$ cat config.mk
export PLATFORM = ihp-sg13g2
export DESIGN_NAME = encode_64b_67b
export DESIGN_NICKNAME = d
export VERILOG_FILES = /design/src/rtl/encode_64b_67b_pkg.sv /design/src/rtl/encode_64b_67b_disparity.sv /design/src/rtl/encode_64b_67b.sv
export SDC_FILE = /design/constraint.sdc
export NUM_CORES = 1
export LEC_CHECK = 0
export BUFFER_PORTS_ARGS = -buffer_cell sg13g2_buf_2
export CAP_MARGIN = 40
export CORE_ASPECT_RATIO = 0.8
export CORE_MARGIN = 20
export CORE_UTILIZATION = 56
export DETAILED_ROUTE_END_ITERATION = 10
export MAX_ROUTING_LAYER = Metal4
export PLACE_DENSITY = 0.81
export SYNTH_ARGS = -nofsm -noshare
export SYNTH_HDL_FRONTEND = slang
export SYNTH_SLANG_ARGS = --single-unit
export TNS_END_PERCENT = 10
$ cat constraint.sdc
create_clock -name USER_CLK -period 1.4 [get_ports USER_CLK]
set_input_delay 0.28 -clock USER_CLK [delete_from_list [all_inputs] [get_ports USER_CLK]]
set_output_delay 0.28 -clock USER_CLK [all_outputs]
set_load 0.005 [all_outputs]
$ cat src/rtl/encode_64b_67b_pkg.sv
// Shared constants, frame layout and helpers for the 64b/67b encoder.
package encode_64b_67b_pkg;

  localparam int unsigned DATA_W  = 64;
  localparam int unsigned FRAME_W = 67;
  localparam int unsigned LANE_W  = 80;
  localparam int unsigned BUF_W   = 147;
  localparam int unsigned CNT_W   = 8;

  localparam logic [1:0] HDR_DATA = 2'b01;
  localparam logic [1:0] HDR_CTRL = 2'b10;

  // Fill-count versions of the widths, sized to the counter.
  localparam logic [CNT_W-1:0] FRAME_CNT = 8'd67;
  localparam logic [CNT_W-1:0] LANE_CNT  = 8'd80;

  // Bit 66 inversion flag, bits 65:64 sync header, bits 63:0 payload.
  typedef struct packed {
    logic              inv;
    logic [1:0]        hdr;
    logic [DATA_W-1:0] payload;
  } frame_t;

  function automatic logic [6:0] popcount64(input logic [DATA_W-1:0] v);
    logic [6:0] c;
    c = '0;
    for (int i = 0; i < DATA_W; i++) c = c + 7'(v[i]);
    return c;
  endfunction

endpackage

$ cat src/rtl/encode_64b_67b_disparity.sv
// Running-disparity tracker: decides per-word inversion and updates rd on accept.
module disparity_64B_67B
  import encode_64b_67b_pkg::*;
(
  input  logic              clk,
  input  logic              rst_n,
  input  logic              accept_i,
  input  logic [DATA_W-1:0] data_i,
  output logic              flag_o
);

  logic signed [7:0] rd_q, rd_d;
  logic signed [7:0] w;
  logic        [6:0] pc;

  // Word weight, inversion decision and next running disparity (wraps at 8 bits).
  always_comb begin
    pc     = popcount64(data_i);
    w      = $signed({pc, 1'b0}) - 8'sd64;
    flag_o = ((rd_q > 8'sd0) && (w > 8'sd0)) || ((rd_q < 8'sd0) && (w < 8'sd0));
    rd_d   = rd_q;
    if (accept_i) begin
      rd_d = rd_q + (flag_o ? -w : w) + (flag_o ? 8'sd1 : -8'sd1);
    end
  end

  // Disparity register.
  always_ff @(posedge clk or negedge rst_n) begin
    if (!rst_n) rd_q <= '0;
    else        rd_q <= rd_d;
  end

endmodule

$ cat src/rtl/encode_64b_67b.sv
// 64b/67b encoder: frames each word, packs frames LSB-first into a 147-bit
// shift buffer and emits 80-bit lane words. Optional running-disparity
// inversion is built when ENCODE_DISPARITY_EN is defined.
module encode_64b_67b
  import encode_64b_67b_pkg::*;
(
  input  logic              USER_CLK,
  input  logic              SYSTEM_RESET_N,
  input  logic [DATA_W-1:0] DATA_IN,
  input  logic [1:0]        HEADER_IN,
  input  logic              DATA_IN_VALID,
  output logic              DATA_IN_READY,
  output logic [LANE_W-1:0] DATA_OUT,
  output logic              DATA_OUT_VALID,
  input  logic              DATA_OUT_READY,
  output logic              HEADER_ERR
);

  logic [BUF_W-1:0] buffer_q, buffer_d, buf_sh;
  logic [CNT_W-1:0] cnt_q, cnt_d, cnt_sh;
  logic             out_valid_q, out_valid_d;
  logic             hdr_err_q, hdr_err_d;
  logic             emit, accept, in_ready, inv_flag;
  frame_t           frame;

`ifdef ENCODE_DISPARITY_EN
  disparity_64B_67B u_disp (
    .clk      (USER_CLK),
    .rst_n    (SYSTEM_RESET_N),
    .accept_i (accept),
    .data_i   (DATA_IN),
    .flag_o   (inv_flag)
  );
`else
  assign inv_flag = 1'b0;
`endif

  // Drain side first: the post-emit fill level decides whether a frame fits.
  always_comb begin
    emit     = out_valid_q && DATA_OUT_READY;
    cnt_sh   = emit ? (cnt_q - LANE_CNT) : cnt_q;
    buf_sh   = emit ? (buffer_q >> LANE_W) : buffer_q;
    in_ready = (cnt_sh <= LANE_CNT);
    accept   = DATA_IN_VALID && in_ready;
  end

  // Build the frame and append it just above the surviving bits. Bits above
  // the fill count are always zero, so an OR is enough to merge.
  always_comb begin
    frame.inv     = inv_flag;
    frame.hdr     = HEADER_IN;
    frame.payload = inv_flag ? ~DATA_IN : DATA_IN;
    buffer_d      = buf_sh;
    cnt_d         = cnt_sh;
    if (accept) begin
      buffer_d = buf_sh | ({{(BUF_W-FRAME_W){1'b0}}, frame} << cnt_sh);
      cnt_d    = cnt_sh + FRAME_CNT;
    end
    out_valid_d = (cnt_d >= LANE_CNT);
    hdr_err_d   = accept && (HEADER_IN != HDR_DATA) && (HEADER_IN != HDR_CTRL);
  end

  // Packing state; reset discards any partially packed frames.
  always_ff @(posedge USER_CLK or negedge SYSTEM_RESET_N) begin
    if (!SYSTEM_RESET_N) begin
      buffer_q    <= '0;
      cnt_q       <= '0;
      out_valid_q <= 1'b0;
      hdr_err_q   <= 1'b0;
    end else begin
      buffer_q    <= buffer_d;
      cnt_q       <= cnt_d;
      out_valid_q <= out_valid_d;
      hdr_err_q   <= hdr_err_d;
    end
  end

  assign DATA_IN_READY  = in_ready;
  assign DATA_OUT       = buffer_q[LANE_W-1:0];
  assign DATA_OUT_VALID = out_valid_q;
  assign HEADER_ERR     = hdr_err_q;

endmodule
After elaboration in Yosys (flattened, before gate mapping)
Index checks and enable logic that the tools add are counted.

Register bits: 157. Output and inout port bits: 83. Word-level logic and storage cells: 20. Input bits: 70.

Reductions and logical operators: 4. Shift operators: 1. Add/subtract/negate cells: 2. Magnitude comparators: 2. Muxes and demuxes: 4. Equal/unequal tests: 2. Bitwise operators: 1.

Operator list (count): 147-bit 2-to-1 mux (2); 147-bit bitwise OR (1); 66-bit by 8-bit left shift with 147-bit output (1); 8-bit 2-to-1 mux (2); 8-bit by 7-bit adder with 8-bit output, second input constant (1); 8-bit by 7-bit greater-or-equal comparator with 1-bit output, second input constant (1); 8-bit by 7-bit <= comparator with 1-bit output, second input constant (1); 8-bit by 7-bit subtractor with 8-bit output, second input constant (1); 1-bit logical AND (4); 2-bit by 1-bit != test with 1-bit output, second input constant (1); 2-bit != test, second input constant (1).

Longest topological paths before layout
Gate-level depths: netlist (run 1).

Word-level depth: 6. Gate-level depth with buffers: 12. Depth with buffers taken out: 6.

Least setup slack after synthesis (run 1)
Ideal clock, no wire load.

Kind: input-to-reg. From: input DATA_OUT_READY. To: register buffer_q[107]. Arrival time: 1403 ps. Buffers on the path: 6. Setup slack: -130 ps. Cell stages on the path: 12. Setup time: 127 ps. Data required time: 1273 ps. Cell sequence: buf_8 > and2_2 > buf_8 > xnor2_1 > buf_8 > o21ai_1 > a221oi_1 > buf_4 > buf_16 > buf_16 > o21ai_1 > o21ai_1.

Longest elaborated chain between the ends: 5. Elaborated cells on any way between the ends: 8. Those cells by class: order compare (1); shift (1); mux (3); bitwise (1); reduce/logical (2).

Ends and longest elaborated chain: start, declared (line encode_64b_67b.sv:15) `input logic DATA_OUT_READY,`; 1-bit logical AND (*) (line encode_64b_67b.sv:40) `emit = out_valid_q && DATA_OUT_READY;`; 8-bit 2-to-1 mux (line encode_64b_67b.sv:41) `cnt_sh = emit ? (cnt_q - LANE_CNT) : cnt_q;`; 66-bit by 8-bit left shift with 147-bit output / 8-bit by 7-bit <= comparator with 1-bit output (equally long branches) (line encode_64b_67b.sv:56, encode_64b_67b.sv:43); 147-bit bitwise OR / 1-bit logical AND (equally long branches) (line encode_64b_67b.sv:56, encode_64b_67b.sv:44); 147-bit 2-to-1 mux (*) (line encode_64b_67b.sv:55) `if (accept) begin`; net buffer_d[107] (line encode_64b_67b.sv:19) `logic [BUF_W-1:0] buffer_q, buffer_d, buf_sh;`; end signal, assigned (line encode_64b_67b.sv:71) `buffer_q <= buffer_d;`; end, declared (line encode_64b_67b.sv:19).

Mark *: on every way through the listed nets, which the timed path passes. The rest lies on a longest branch.

Worst setup path in the final report (run 1)
From: register cnt_q[0]. To: register buffer_q[103].

Longest elaborated chain between the ends: 5. Elaborated cells on any way between the ends: 7. Those cells by class: add/sub (1); order compare (1); shift (1); mux (2); bitwise (1); reduce/logical (1).

Ends and longest elaborated chain: start, declared (line encode_64b_67b.sv:20) `logic [CNT_W-1:0] cnt_q, cnt_d, cnt_sh;`; start signal, assigned (line encode_64b_67b.sv:72) `cnt_q <= cnt_d;`; 8-bit by 7-bit subtractor with 8-bit output (line encode_64b_67b.sv:41); 8-bit 2-to-1 mux (*) (line encode_64b_67b.sv:41); 66-bit by 8-bit left shift with 147-bit output / 8-bit by 7-bit <= comparator with 1-bit output (equally long branches) (line encode_64b_67b.sv:56, encode_64b_67b.sv:43); 147-bit bitwise OR / 1-bit logical AND (equally long branches) (line encode_64b_67b.sv:56, encode_64b_67b.sv:44); 147-bit 2-to-1 mux (*) (line encode_64b_67b.sv:55); net buffer_d[103] (line encode_64b_67b.sv:19).

Marked as above.

==> results of run 1 <==
synth_stat cells, drive strengths merged (16+ instances only):
cell    number  area, um^2
o21ai       88         798
and2        77         700
nor3        16         152
nand2b      21         191
a221oi      51         740
mux4       117        4460
a22oi       72         781
buf        310        3320
nand4       29         316
nand2      158        1150
dfrbpq     157        7690
inv         32         176
nor2        34         261
a21o        28         356
a21oi       43         396
mux2       199        3610
nand3       90         816
stage by stage:
stage / TNS [ns] / cells / worst slack [ns]
3_5_place_dp: -51.49 / 2079 / -0.420
3_3_place_gp: -42.61 / 2078 / -0.428
5_1_grt: -48.34 / 2208 / -0.549
6_report: -46.67 / 2208 / -0.489
2_1_floorplan: -4.05 / 1569 / -0.109
4_1_cts: -30.24 / 2174 / -0.302
timing repair:
action	4_1_cts	5_1_grt
setup buffers	43	35
gates resized for setup	168	102
pin swaps	58	50
setup endpoints to repair	157	157
layout make-up:
type                       instances  area share (%)
clock buffer                      49            4.35
clock inverter                     3          0.0472
sequential                       157            22.3
inverter                          32           0.524
multi-input combinational       1070            45.3
timing repair buffer             897            27.6
critical path, delay by kind of cell (launching register included):
kind            cells  cell delay [ns]
buf+inv             7             0.67
compound gates      5             0.64
flops               1             0.20
simple gates        1             0.18
registers in the layout, indices dropped and copies added, names as in the netlist:
name            flops
cnt_q               8
DATA_OUT_VALID      1
buffer_q          147
HEADER_ERR          1
worst max path at each step:
stage                    endpoint            from  depth (start not counted)  slack, ns
CTS                  buffer_q[97]        cnt_q[0]                          9      -0.30
floorplan            buffer_q[54]        cnt_q[0]                         10      -0.11
finish              buffer_q[103]        cnt_q[0]                         13      -0.49
global placement    buffer_q[131]  DATA_OUT_READY                          9      -0.43
detailed placement   buffer_q[89]        cnt_q[0]                         11      -0.42
global route        buffer_q[103]        cnt_q[2]                         11      -0.55
per-layer routing:
metal | global-route usage (%) | up-vias
Metal1 | - | 7190
Metal2 | 41.9 | 8387
Metal3 | 26.2 | 2678
Metal4 | 3.30 | 0
Metal5 | - | -
kinds of logic (layout without fill, tap and decap cells):
kind of cell              count (synthesis)  count (layout)  synth area share, %
and+or+nand+nor                         459             459                 15.0
buffers and inverters                   342             981                 13.2
muxes                                   316             316                 30.5
AOI/OAI and AO/OA                       282             282                 11.6
DFF                                     157             157                 29.0
xor gates and xnor gates                 13              13                0.712
placed cells by master (no fill, tap or decap), types with 4 or more instances in the layout:
cell type and n:
a22oi_1 72, nor2_2 6, nand2_1 144, nor2_1 28
nand2b_1 21, buf_2 284, a221oi_1 51, nor2b_1 8
mux2_2 55, buf_4 56, buf_16 30, nand2_2 14
nor3_1 10, and3_1 10, dfrbpq_1 152, and2_1 74
a21oi_1 20, nand4_1 29, xnor2_1 11, mux4_1 117
nand3_1 90, mux2_1 144, a21oi_2 23, nor4_2 4
inv_1 33, buf_1 447, nor3_2 6, dfrbpq_2 5
a21o_1 26, o21ai_1 88, buf_8 129
==> key figures, run 1 <==
CTS
  • Worst-Skew Late Latency: 0.40 ns
  • CTS Sinks: 157
  • Reg clk slew, reported paths: 0.04 ns
  • CTS Root Cell: buf_8
  • CTS tree: built
  • H-tree Lvls: 5
  • Number of buffers created by CTS: 49
  • Cts hold-fix bufs: 0
  • Max clock buf depth: 3

Route
  • Metal3 routed WL: 42.6 mm
  • Top Metal Used: Metal4
  • Detail Route Metal4 WL: 19.7 mm
  • Metal2 wire length: 38.5 mm
  • DRC Markers: 0
  • Via/cell ratio: 8.27
  • Vias: 18300
  • Post-route ant nets: 0
  • Routed WL: 101 mm
  • DR WL/cell: 45.6 um
  • DR pass1 iterations: 5
  • Initial DRC count: 2961

Worst hold path
  • Class of the worst hold path: in2async

Placed design
  • Detailed placer's ending HPWL: 68.0 mm
  • Area after DPL: 30900 um^2
  • Port bufs: 152
  • GPL Wtd Cong: 0.806

Yosys
  • Post-synth top flop: dfrbpq_1
  • Syn_area_per_cell: 16.9 um^2
  • YS warnings: 1
  • Mapped Cells: 1569
  • #FFs+latches synth: 157
  • Mapped Area: 26500 um^2
  • Register area share after synthesis: 29.0%
  • Synth Net Count: 1639
  • Yosys cell types: 37

Floorplan
  • Height of the die: 235 um
  • Overall die area: 66400 um^2
  • Site row count: 50
  • IO Count: 153
  • Initial core utilization: 57.7%
  • DIE WIDTH: 283 um
  • Core area: 45900 um^2
  • Tapcells: 0

Timing
  • Tmin final: 1.89 ns
  • Hold_ws: 0.155 ns
  • Final worst path period share: 135%
  • Final hold vios: 0
  • Max Freq: 530 MHz
  • RSZ-0062 raised after global routing: true
  • Final worst setup slack: -0.489 ns
  • Worst Max-Slew Pin Slew: 0.421 ns
  • Rel. slew slack: 83.2%
  • Pins over their slew limit: 0
  • Max-fanout violation count: 1
  • Skew final: 0.0219 ns
  • Final setup violation count: 157

Critical path
  • Reg2Reg Depth: 13
  • Critical path fanouts, max: 7
  • Critical path required time: 1.62 ns
  • R2R setup slack: -0.49 ns
  • CP peak stage delay: 0.27 ns
  • Slowest CP cell: a221oi_1
  • Crit Reg-Reg Endpoint: buffer_q[103]
  • Crit path arrival time: 2.11 ns
  • WS Path Type: reg2reg
  • RR Startpoint: cnt_q[0]
  • Crit start category: flip-flop
  • Cells along the critical path: buf_8, buf_16, or2_2, a21oi_2, o21ai_1, buf_1, a221oi_1, buf_8, buf_16, buf_8, buf_8, a22oi_1, o21ai_1
  • Setup crit end kind: flip-flop
  • Most used cell along the critical path: buf_8

Status
  • Violated checks: max-fanout violations, negative setup slack
  • Status: complete, but fails checks

Finish
  • FF+latch area: 7700 um^2
  • Nets: 2277
  • Antenna diodes: 0
  • Post-Layout Inst Area: 34600 um^2
  • Area growth syn-to-layout: 30.6%
  • Share of cells above drive strength 1: 28.3%
  • FILL cells: 1662
  • Footprint of the multi-input gates: 15700 um^2
  • Final core utilization: 75.4%

GRT
  • First-pass GRT wire length: 130 mm
  • Total congestion overflow: 0
  • Number of global-route vias before repair: 15900
  • Global-route usage over all layers: 24.0%
  • Antenna violations before repair: 0
  • Largest net degree at the start of global routing: 17

Run
  • Max-Cap Viols: 0
Power of run 1 is left out: the tool's default activity adds up to more than one toggle a clock period on the data nets, which glitch-free logic cannot reach.
==> inputs of run 2 (changes only) <==
--- a/config.mk
+++ b/config.mk
@@ -7,2 +7,3 @@
 export LEC_CHECK = 0
+export ABC_CLOCK_PERIOD_IN_PS = 1400
 export BUFFER_PORTS_ARGS = -buffer_cell sg13g2_buf_2
==> constraint.sdc (replaced) <==
create_clock -name USER_CLK -period 1.4 [get_ports USER_CLK]
set_input_delay 0.07 -clock USER_CLK [delete_from_list [all_inputs] [get_ports USER_CLK]]
set_output_delay 0.07 -clock USER_CLK [all_outputs]
set_load 0.005 [all_outputs]
==> run 2 against run 1 <==
Sequential share of layout area is 0.70 points higher. Register-to-register slack got worse by 0.02 ns. Core utilization down 2.3 points. Sequential cell count is the same. The flow still finishes with violations (max-fanout violations, negative setup slack). Setup slack lost 0.022 ns. Clock skew down 0.0053 ns. Global-route usage fell by 0.16 points. Largest cell class unchanged. Maximum frequency shrank 1.2%. Non-clock buffer count is 79 lower. Clock-buffer cell count unchanged.
==> key figures, run 2 (synthesis results as in run 1) <==
Worst hold path
  • Class of the worst hold path: in2reg (was in2async)
  • Worst Hold Path Cells: 4
  • Worst Hold End: buffer_q[62]
  • Hold Crit Start: DATA_OUT_READY

Timing
  • Final worst path period share: 136% (was 135%)
  • Max Freq: 523 MHz (was 530 MHz)
  • Max-fanout violation count: 1 (unchanged)
  • RSZ-0062 raised after global routing: true (unchanged)
  • Worst Max-Slew Pin Slew: 0.317 ns (was 0.421 ns)
  • Final setup violation count: 155 (was 157)
  • Final worst setup slack: -0.511 ns (was -0.489 ns)
  • Skew final: 0.0166 ns (was 0.0219 ns)
  • Final hold vios: 0 (unchanged)
  • Tmin final: 1.91 ns (was 1.89 ns)
  • Fin Setup TNS: -44.61 ns (was -46.67 ns)
  • Pins over their slew limit: 0 (unchanged)
  • Rel. slew slack: 87.4% (was 83.2%)

Status
  • Violated checks: max-fanout violations, negative setup slack (unchanged)
  • Status: complete, but fails checks (unchanged)

Route
  • DR WL/cell: 45.4 um (was 45.6 um)
  • DR pass1 iterations: 9 (was 5)
  • Initial DRC count: 3130 (was 2961)
  • Via/cell ratio: 8.36 (was 8.27)
  • DRC Markers: 0 (unchanged)
  • Vias: 17800 (was 18300)
  • Post-route ant nets: 0 (unchanged)
  • Routed WL: 96.7 mm (was 101 mm)

Critical path
  • RR Startpoint: cnt_q[0] (unchanged)
  • Setup crit end kind: flip-flop (unchanged)
  • Crit Reg-Reg Endpoint: cnt_q[6] (was buffer_q[103])
  • Critical path required time: 1.66 ns (was 1.62 ns)
  • Crit start category: flip-flop (unchanged)
  • Crit path arrival time: 2.18 ns (was 2.11 ns)
  • R2R setup slack: -0.51 ns (was -0.49 ns)
  • Reg2Reg Depth: 16 (was 13)
  • Critical path fanouts, max: 6 (was 7)
  • WS Path Type: reg2reg (unchanged)

CTS
  • H-tree Lvls: 5 (unchanged)
  • Number of buffers created by CTS: 49 (unchanged)
  • CTS Sinks: 157 (unchanged)
  • Max clock buf depth: 3 (unchanged)
  • Reg clk slew, reported paths: 0.03 ns (was 0.04 ns)
  • CTS tree: built (unchanged)
  • CTS Root Cell: buf_8 (unchanged)
  • Worst-Skew Late Latency: 0.39 ns (was 0.40 ns)

Floorplan
  • Initial core utilization: 57.7% (unchanged)
  • Core area: 45900 um^2 (unchanged)
  • Site row count: 50 (unchanged)
  • Overall die area: 66400 um^2 (unchanged)
  • DIE WIDTH: 283 um (unchanged)
  • Height of the die: 235 um (unchanged)
  • IO Count: 153 (unchanged)
  • Tapcells: 0 (unchanged)

Placed design
  • Place WS: -0.335 ns (was -0.420 ns)
  • Port bufs: 152 (unchanged)
  • Detailed placer's ending HPWL: 66.1 mm (was 68.0 mm)
  • Area after DPL: 30400 um^2 (was 30900 um^2)
  • GPL Wtd Cong: 0.814 (was 0.806)

Finish
  • Post-Layout Inst Area: 33500 um^2 (was 34600 um^2)
  • Final core utilization: 73.0% (was 75.4%)
  • Nets: 2198 (was 2277)
  • Max reg flops: 147 (unchanged)
  • Share of cells above drive strength 1: 27.0% (was 28.3%)
  • Antenna diodes: 0 (unchanged)
  • Largest Register: buffer_q (unchanged)
  • Top Registers: buffer_q: 147 flops, cnt_q: 8 flops (unchanged)
  • Commonest non-fill, non-tap cells in the layout: 393 x buf_1, 278 x buf_2, 154 x dfrbpq_1, 151 x mux2_1, 145 x nand2_1 (was 447 x buf_1, 284 x buf_2, 152 x dfrbpq_1, 144 x nand2_1, 144 x mux2_1)
  • Area growth syn-to-layout: 26.6% (was 30.6%)
  • Most common cell after layout, fill and taps aside: buf_1 (unchanged)

GRT
  • Global-route usage over all layers: 23.9% (was 24.0%)
  • Antenna violations before repair: 0 (unchanged)
  • Largest net degree at the start of global routing: 17 (unchanged)
  • Total congestion overflow: 0 (unchanged)
  • Number of global-route vias before repair: 15600 (was 15900)
  • First-pass GRT wire length: 130 mm (about the same)

Run
  • Max-Cap Viols: 0 (unchanged)
[run 2: cell count changes in the layout (fill, tap and decap cells not counted), moves of 3 or more]
cell / change
a21oi_1: +10
a21oi_2: -10
buf_1: -54
buf_16: -3
buf_2: -6
buf_8: -17
mux2_1: +7
mux2_2: -7
[run 2: repair_timing]
action,4_1_cts,5_1_grt
pin swaps,47,38
setup endpoints to repair,153,156
hold buffers,2,0
gates resized for setup,140,70
setup buffers,31,46
hold endpoints to repair,1,0
[run 2: area by class of cell]
cell class / instances / area, um^2
inverters: 32 / 178
clock inverters: 3 / 16.3
clock buffers: 49 / 1500
repair buffers: 818 / 8570
multi-input cells: 1070 / 15600
flip-flops and latches: 157 / 7700
fillers: 1746 / 12400
[run 2: critical path: stages, from the launching register on]
cell and delay, ns:
dfrbpq_2 0.23, buf_2 0.12, buf_8 0.10, or2_1 0.12, nand3_1 0.16, a22oi_1 0.18, a221oi_1 0.13, buf_2 0.13
buf_1 0.07, buf_1 0.07, buf_1 0.07, buf_1 0.08, buf_1 0.07, buf_1 0.07, buf_1 0.07, buf_1 0.07
nor2_1 0.06
[run 2: through the flow]
stage                     std cells  hold slack (ns)
final                          2129           0.0834
after global placement         1999            0.262
after global routing           2129           0.0728
after detailed placement       1999            0.268
after CTS                      2084           0.0266
after floorplan                1569            0.167
[run 2: worst max path at each step]
stage          cells after the start            to  slack (ns)      from
3_5_place_dp                       9  buffer_q[73]       -0.34  cnt_q[0]
6_report                          16      cnt_q[6]       -0.51  cnt_q[0]
4_1_cts                            9  buffer_q[58]       -0.26  cnt_q[0]
2_1_floorplan                     10  buffer_q[54]       -0.07  cnt_q[0]
5_1_grt                           16      cnt_q[6]       -0.58  cnt_q[0]
3_3_place_gp                       9  buffer_q[73]       -0.29  cnt_q[0]
[run 2: routing by layer]
layer	global-route usage (%)	vias to the layer above	wire length (um)
Metal1	-	7022	-
Metal2	41.7	8236	37800
Metal3	25.9	2532	40300
Metal4	3.42	0	18500
Metal5	-	-	0
Power of run 2 is left out for the same reason.
==> inputs of run 3 (changes only) <==
RECOVER_POWER = 100   (was unset)
==> run 3 against run 2 <==
The run ends with design-rule violations, max-fanout violations, negative setup slack unresolved. Via count about the same. Core utilization down 0.36 points. Setup slack worse by 0.0061 ns. Die area unchanged. Hold slack better by 0.0042 ns. First-iteration DRC count up 2.3%. Maximum frequency down 0.32%. Non-clock buffer count unchanged.
==> key figures, run 3 (synthesis results as in run 1) <==
Status
  • Status: complete, but fails checks (unchanged)
  • Violated checks: design-rule violations, max-fanout violations, negative setup slack (was max-fanout violations, negative setup slack)

Placed design
  • Detailed placer's ending HPWL: 66.1 mm (unchanged)
  • GPL Wtd Cong: 0.814 (unchanged)
  • Area after DPL: 30400 um^2 (unchanged)
  • Port bufs: 152 (unchanged)

Timing
  • Final worst setup slack: -0.517 ns (was -0.511 ns)
  • Skew final: 0.0164 ns (was 0.0166 ns)
  • Final hold vios: 0 (unchanged)
  • Hold_ws: 0.0876 ns (was 0.0834 ns)
  • Worst Max-Slew Pin Slew: 0.309 ns (was 0.317 ns)
  • RSZ-0062 raised after global routing: true (unchanged)
  • Final setup violation count: 156 (was 155)
  • Rel. slew slack: 87.7% (was 87.4%)
  • Pins over their slew limit: 0 (unchanged)
  • Final worst path period share: 137% (was 136%)
  • Max Freq: 522 MHz (was 523 MHz)
  • Tmin final: 1.92 ns (was 1.91 ns)
  • Max-fanout violation count: 1 (unchanged)
  • Fin Setup TNS: -44.83 ns (was -44.61 ns)

Route
  • Metal2 wire length: 37.8 mm (about the same)
  • DRC Markers: 2 (was 0)
  • Metal3 routed WL: 40.3 mm (about the same)
  • Post-route ant nets: 0 (unchanged)
  • Routed WL: 96.6 mm (was 96.7 mm)
  • Vias: 17800 (about the same)
  • DR WL/cell: 45.4 um (about the same)
  • DR pass1 iterations: 11 (was 9)
  • Detail Route Metal4 WL: 18.5 mm (about the same)
  • Initial DRC count: 3203 (was 3130)
  • Via/cell ratio: 8.35 (was 8.36)

Finish
  • Post-Layout Inst Area: 33400 um^2 (was 33500 um^2)
  • Largest Register: buffer_q (unchanged)
  • Most common cell after layout, fill and taps aside: buf_1 (unchanged)
  • Commonest non-fill, non-tap cells in the layout: 481 x buf_1, 191 x buf_2, 154 x dfrbpq_1, 151 x mux2_1, 145 x nand2_1 (was 393 x buf_1, 278 x buf_2, 154 x dfrbpq_1, 151 x mux2_1, 145 x nand2_1)
  • Max reg flops: 147 (unchanged)
  • Area growth syn-to-layout: 25.9% (was 26.6%)
  • Antenna diodes: 0 (unchanged)
  • Top Registers: buffer_q: 147 flops, cnt_q: 8 flops (unchanged)
  • Nets: 2198 (unchanged)
  • FILL cells: 1784 (was 1746)
  • Share of cells above drive strength 1: 22.8% (was 27.0%)

CTS
  • Number of buffers created by CTS: 49 (unchanged)
  • H-tree Lvls: 5 (unchanged)
  • Worst-Skew Late Latency: 0.39 ns (about the same)
  • Reg clk slew, reported paths: 0.03 ns (about the same)
  • CTS Root Cell: buf_8 (unchanged)
  • CTS tree: built (unchanged)
  • Max clock buf depth: 3 (unchanged)
  • CTS Sinks: 157 (unchanged)

Worst hold path
  • Class of the worst hold path: in2reg (unchanged)
  • Worst Hold End: buffer_q[62] (unchanged)
  • Worst Hold Path Cells: 4 (unchanged)
  • Hold Crit Start: DATA_OUT_READY (unchanged)

Run
  • Max-Cap Viols: 0 (unchanged)

Critical path
  • WS Path Type: reg2reg (unchanged)
  • Crit path arrival time: 2.18 ns (about the same)
  • Crit start category: flip-flop (unchanged)
  • Critical path required time: 1.66 ns (about the same)
  • Setup crit end kind: flip-flop (unchanged)
  • Reg2Reg Depth: 16 (unchanged)
  • Crit Reg-Reg Endpoint: cnt_q[6] (unchanged)
  • R2R setup slack: -0.52 ns (was -0.51 ns)
  • RR Startpoint: cnt_q[0] (unchanged)
  • Critical path fanouts, max: 6 (unchanged)

Floorplan
  • Tapcells: 0 (unchanged)
  • Initial core utilization: 57.7% (unchanged)
  • IO Count: 153 (unchanged)
  • Core area: 45900 um^2 (unchanged)
  • DIE WIDTH: 283 um (unchanged)
  • Height of the die: 235 um (unchanged)
  • Site row count: 50 (unchanged)
  • Overall die area: 66400 um^2 (unchanged)

GRT
  • Antenna violations before repair: 0 (unchanged)
  • Global-route usage over all layers: 23.9% (unchanged)
  • Total congestion overflow: 0 (unchanged)
  • Number of global-route vias before repair: 15600 (unchanged)
  • Largest net degree at the start of global routing: 17 (unchanged)
  • First-pass GRT wire length: 130 mm (unchanged)
[run 3: cell types whose count changed in the layout (fill, tap and decap cells not counted)]
cell | before | now
buf_1 | 393 | 481
buf_2 | 278 | 191
buf_4 | 55 | 54
[run 3: critical path, stage by stage (launching register included)]
cell and delay, ns:
dfrbpq_2 0.23, buf_2 0.12, buf_8 0.10, or2_1 0.13, nand3_1 0.16, a22oi_1 0.18
a221oi_1 0.13, buf_2 0.12, buf_1 0.07, buf_1 0.07, buf_1 0.07, buf_1 0.07
buf_1 0.07, buf_1 0.07, buf_1 0.07, buf_1 0.08, nor2_1 0.06
[run 3: worst max-delay path by stage]
stage,from,end,slack (ns),depth (start not counted)
final,cnt_q[0],cnt_q[6],-0.52,16
after global routing,cnt_q[0],cnt_q[6],-0.58,16
after CTS,cnt_q[0],buffer_q[58],-0.26,9
after detailed placement,cnt_q[0],buffer_q[73],-0.34,9
after global placement,cnt_q[0],buffer_q[73],-0.29,9
after floorplan,cnt_q[0],buffer_q[54],-0.07,10
[run 3: final cells by class]
class	instances	area (um^2)	share of cell area, %
Multi-Input combinational cell	1070	15600	46.7
Timing Repair Buffer	818	8400	25.2
Sequential cell	157	7700	23.1
Clock buffer	49	1500	4.51
Inverter	32	178	0.533
Clock inverter	3	16.3	0.0489
[run 3: per-stage QoR]
| step | cells | utilization [%] | setup WS, ns |
|---|---|---|---|
| final | 2129 | 72.7 | -0.517 |
| after global placement | 1999 | 66.3 | -0.286 |
| after global routing | 2129 | 72.7 | -0.575 |
| after floorplan | 1569 | - | -0.0660 |
| after CTS | 2084 | 71.5 | -0.262 |
| after detailed placement | 1999 | 66.3 | -0.335 |
[run 3: routing by layer]
layer | up-vias | GRT usage, % | share of wire, %
Metal1 | 7022 | - | -
Metal2 | 8225 | 41.7 | 39
Metal3 | 2540 | 25.9 | 42
Metal4 | 0 | 3.42 | 19
Metal5 | - | - | 0
[run 3: repair_timing]
item                                    4_1_cts  5_1_grt
gates resized for setup                     140       70
endpoints found under the setup margin      153      156
pin swaps                                    47       38
setup buffers                                31       46
endpoints found under the hold margin         1        0
hold buffers                                  2        0
cloned                                        0        0
Power of run 3 is left out for the same reason.
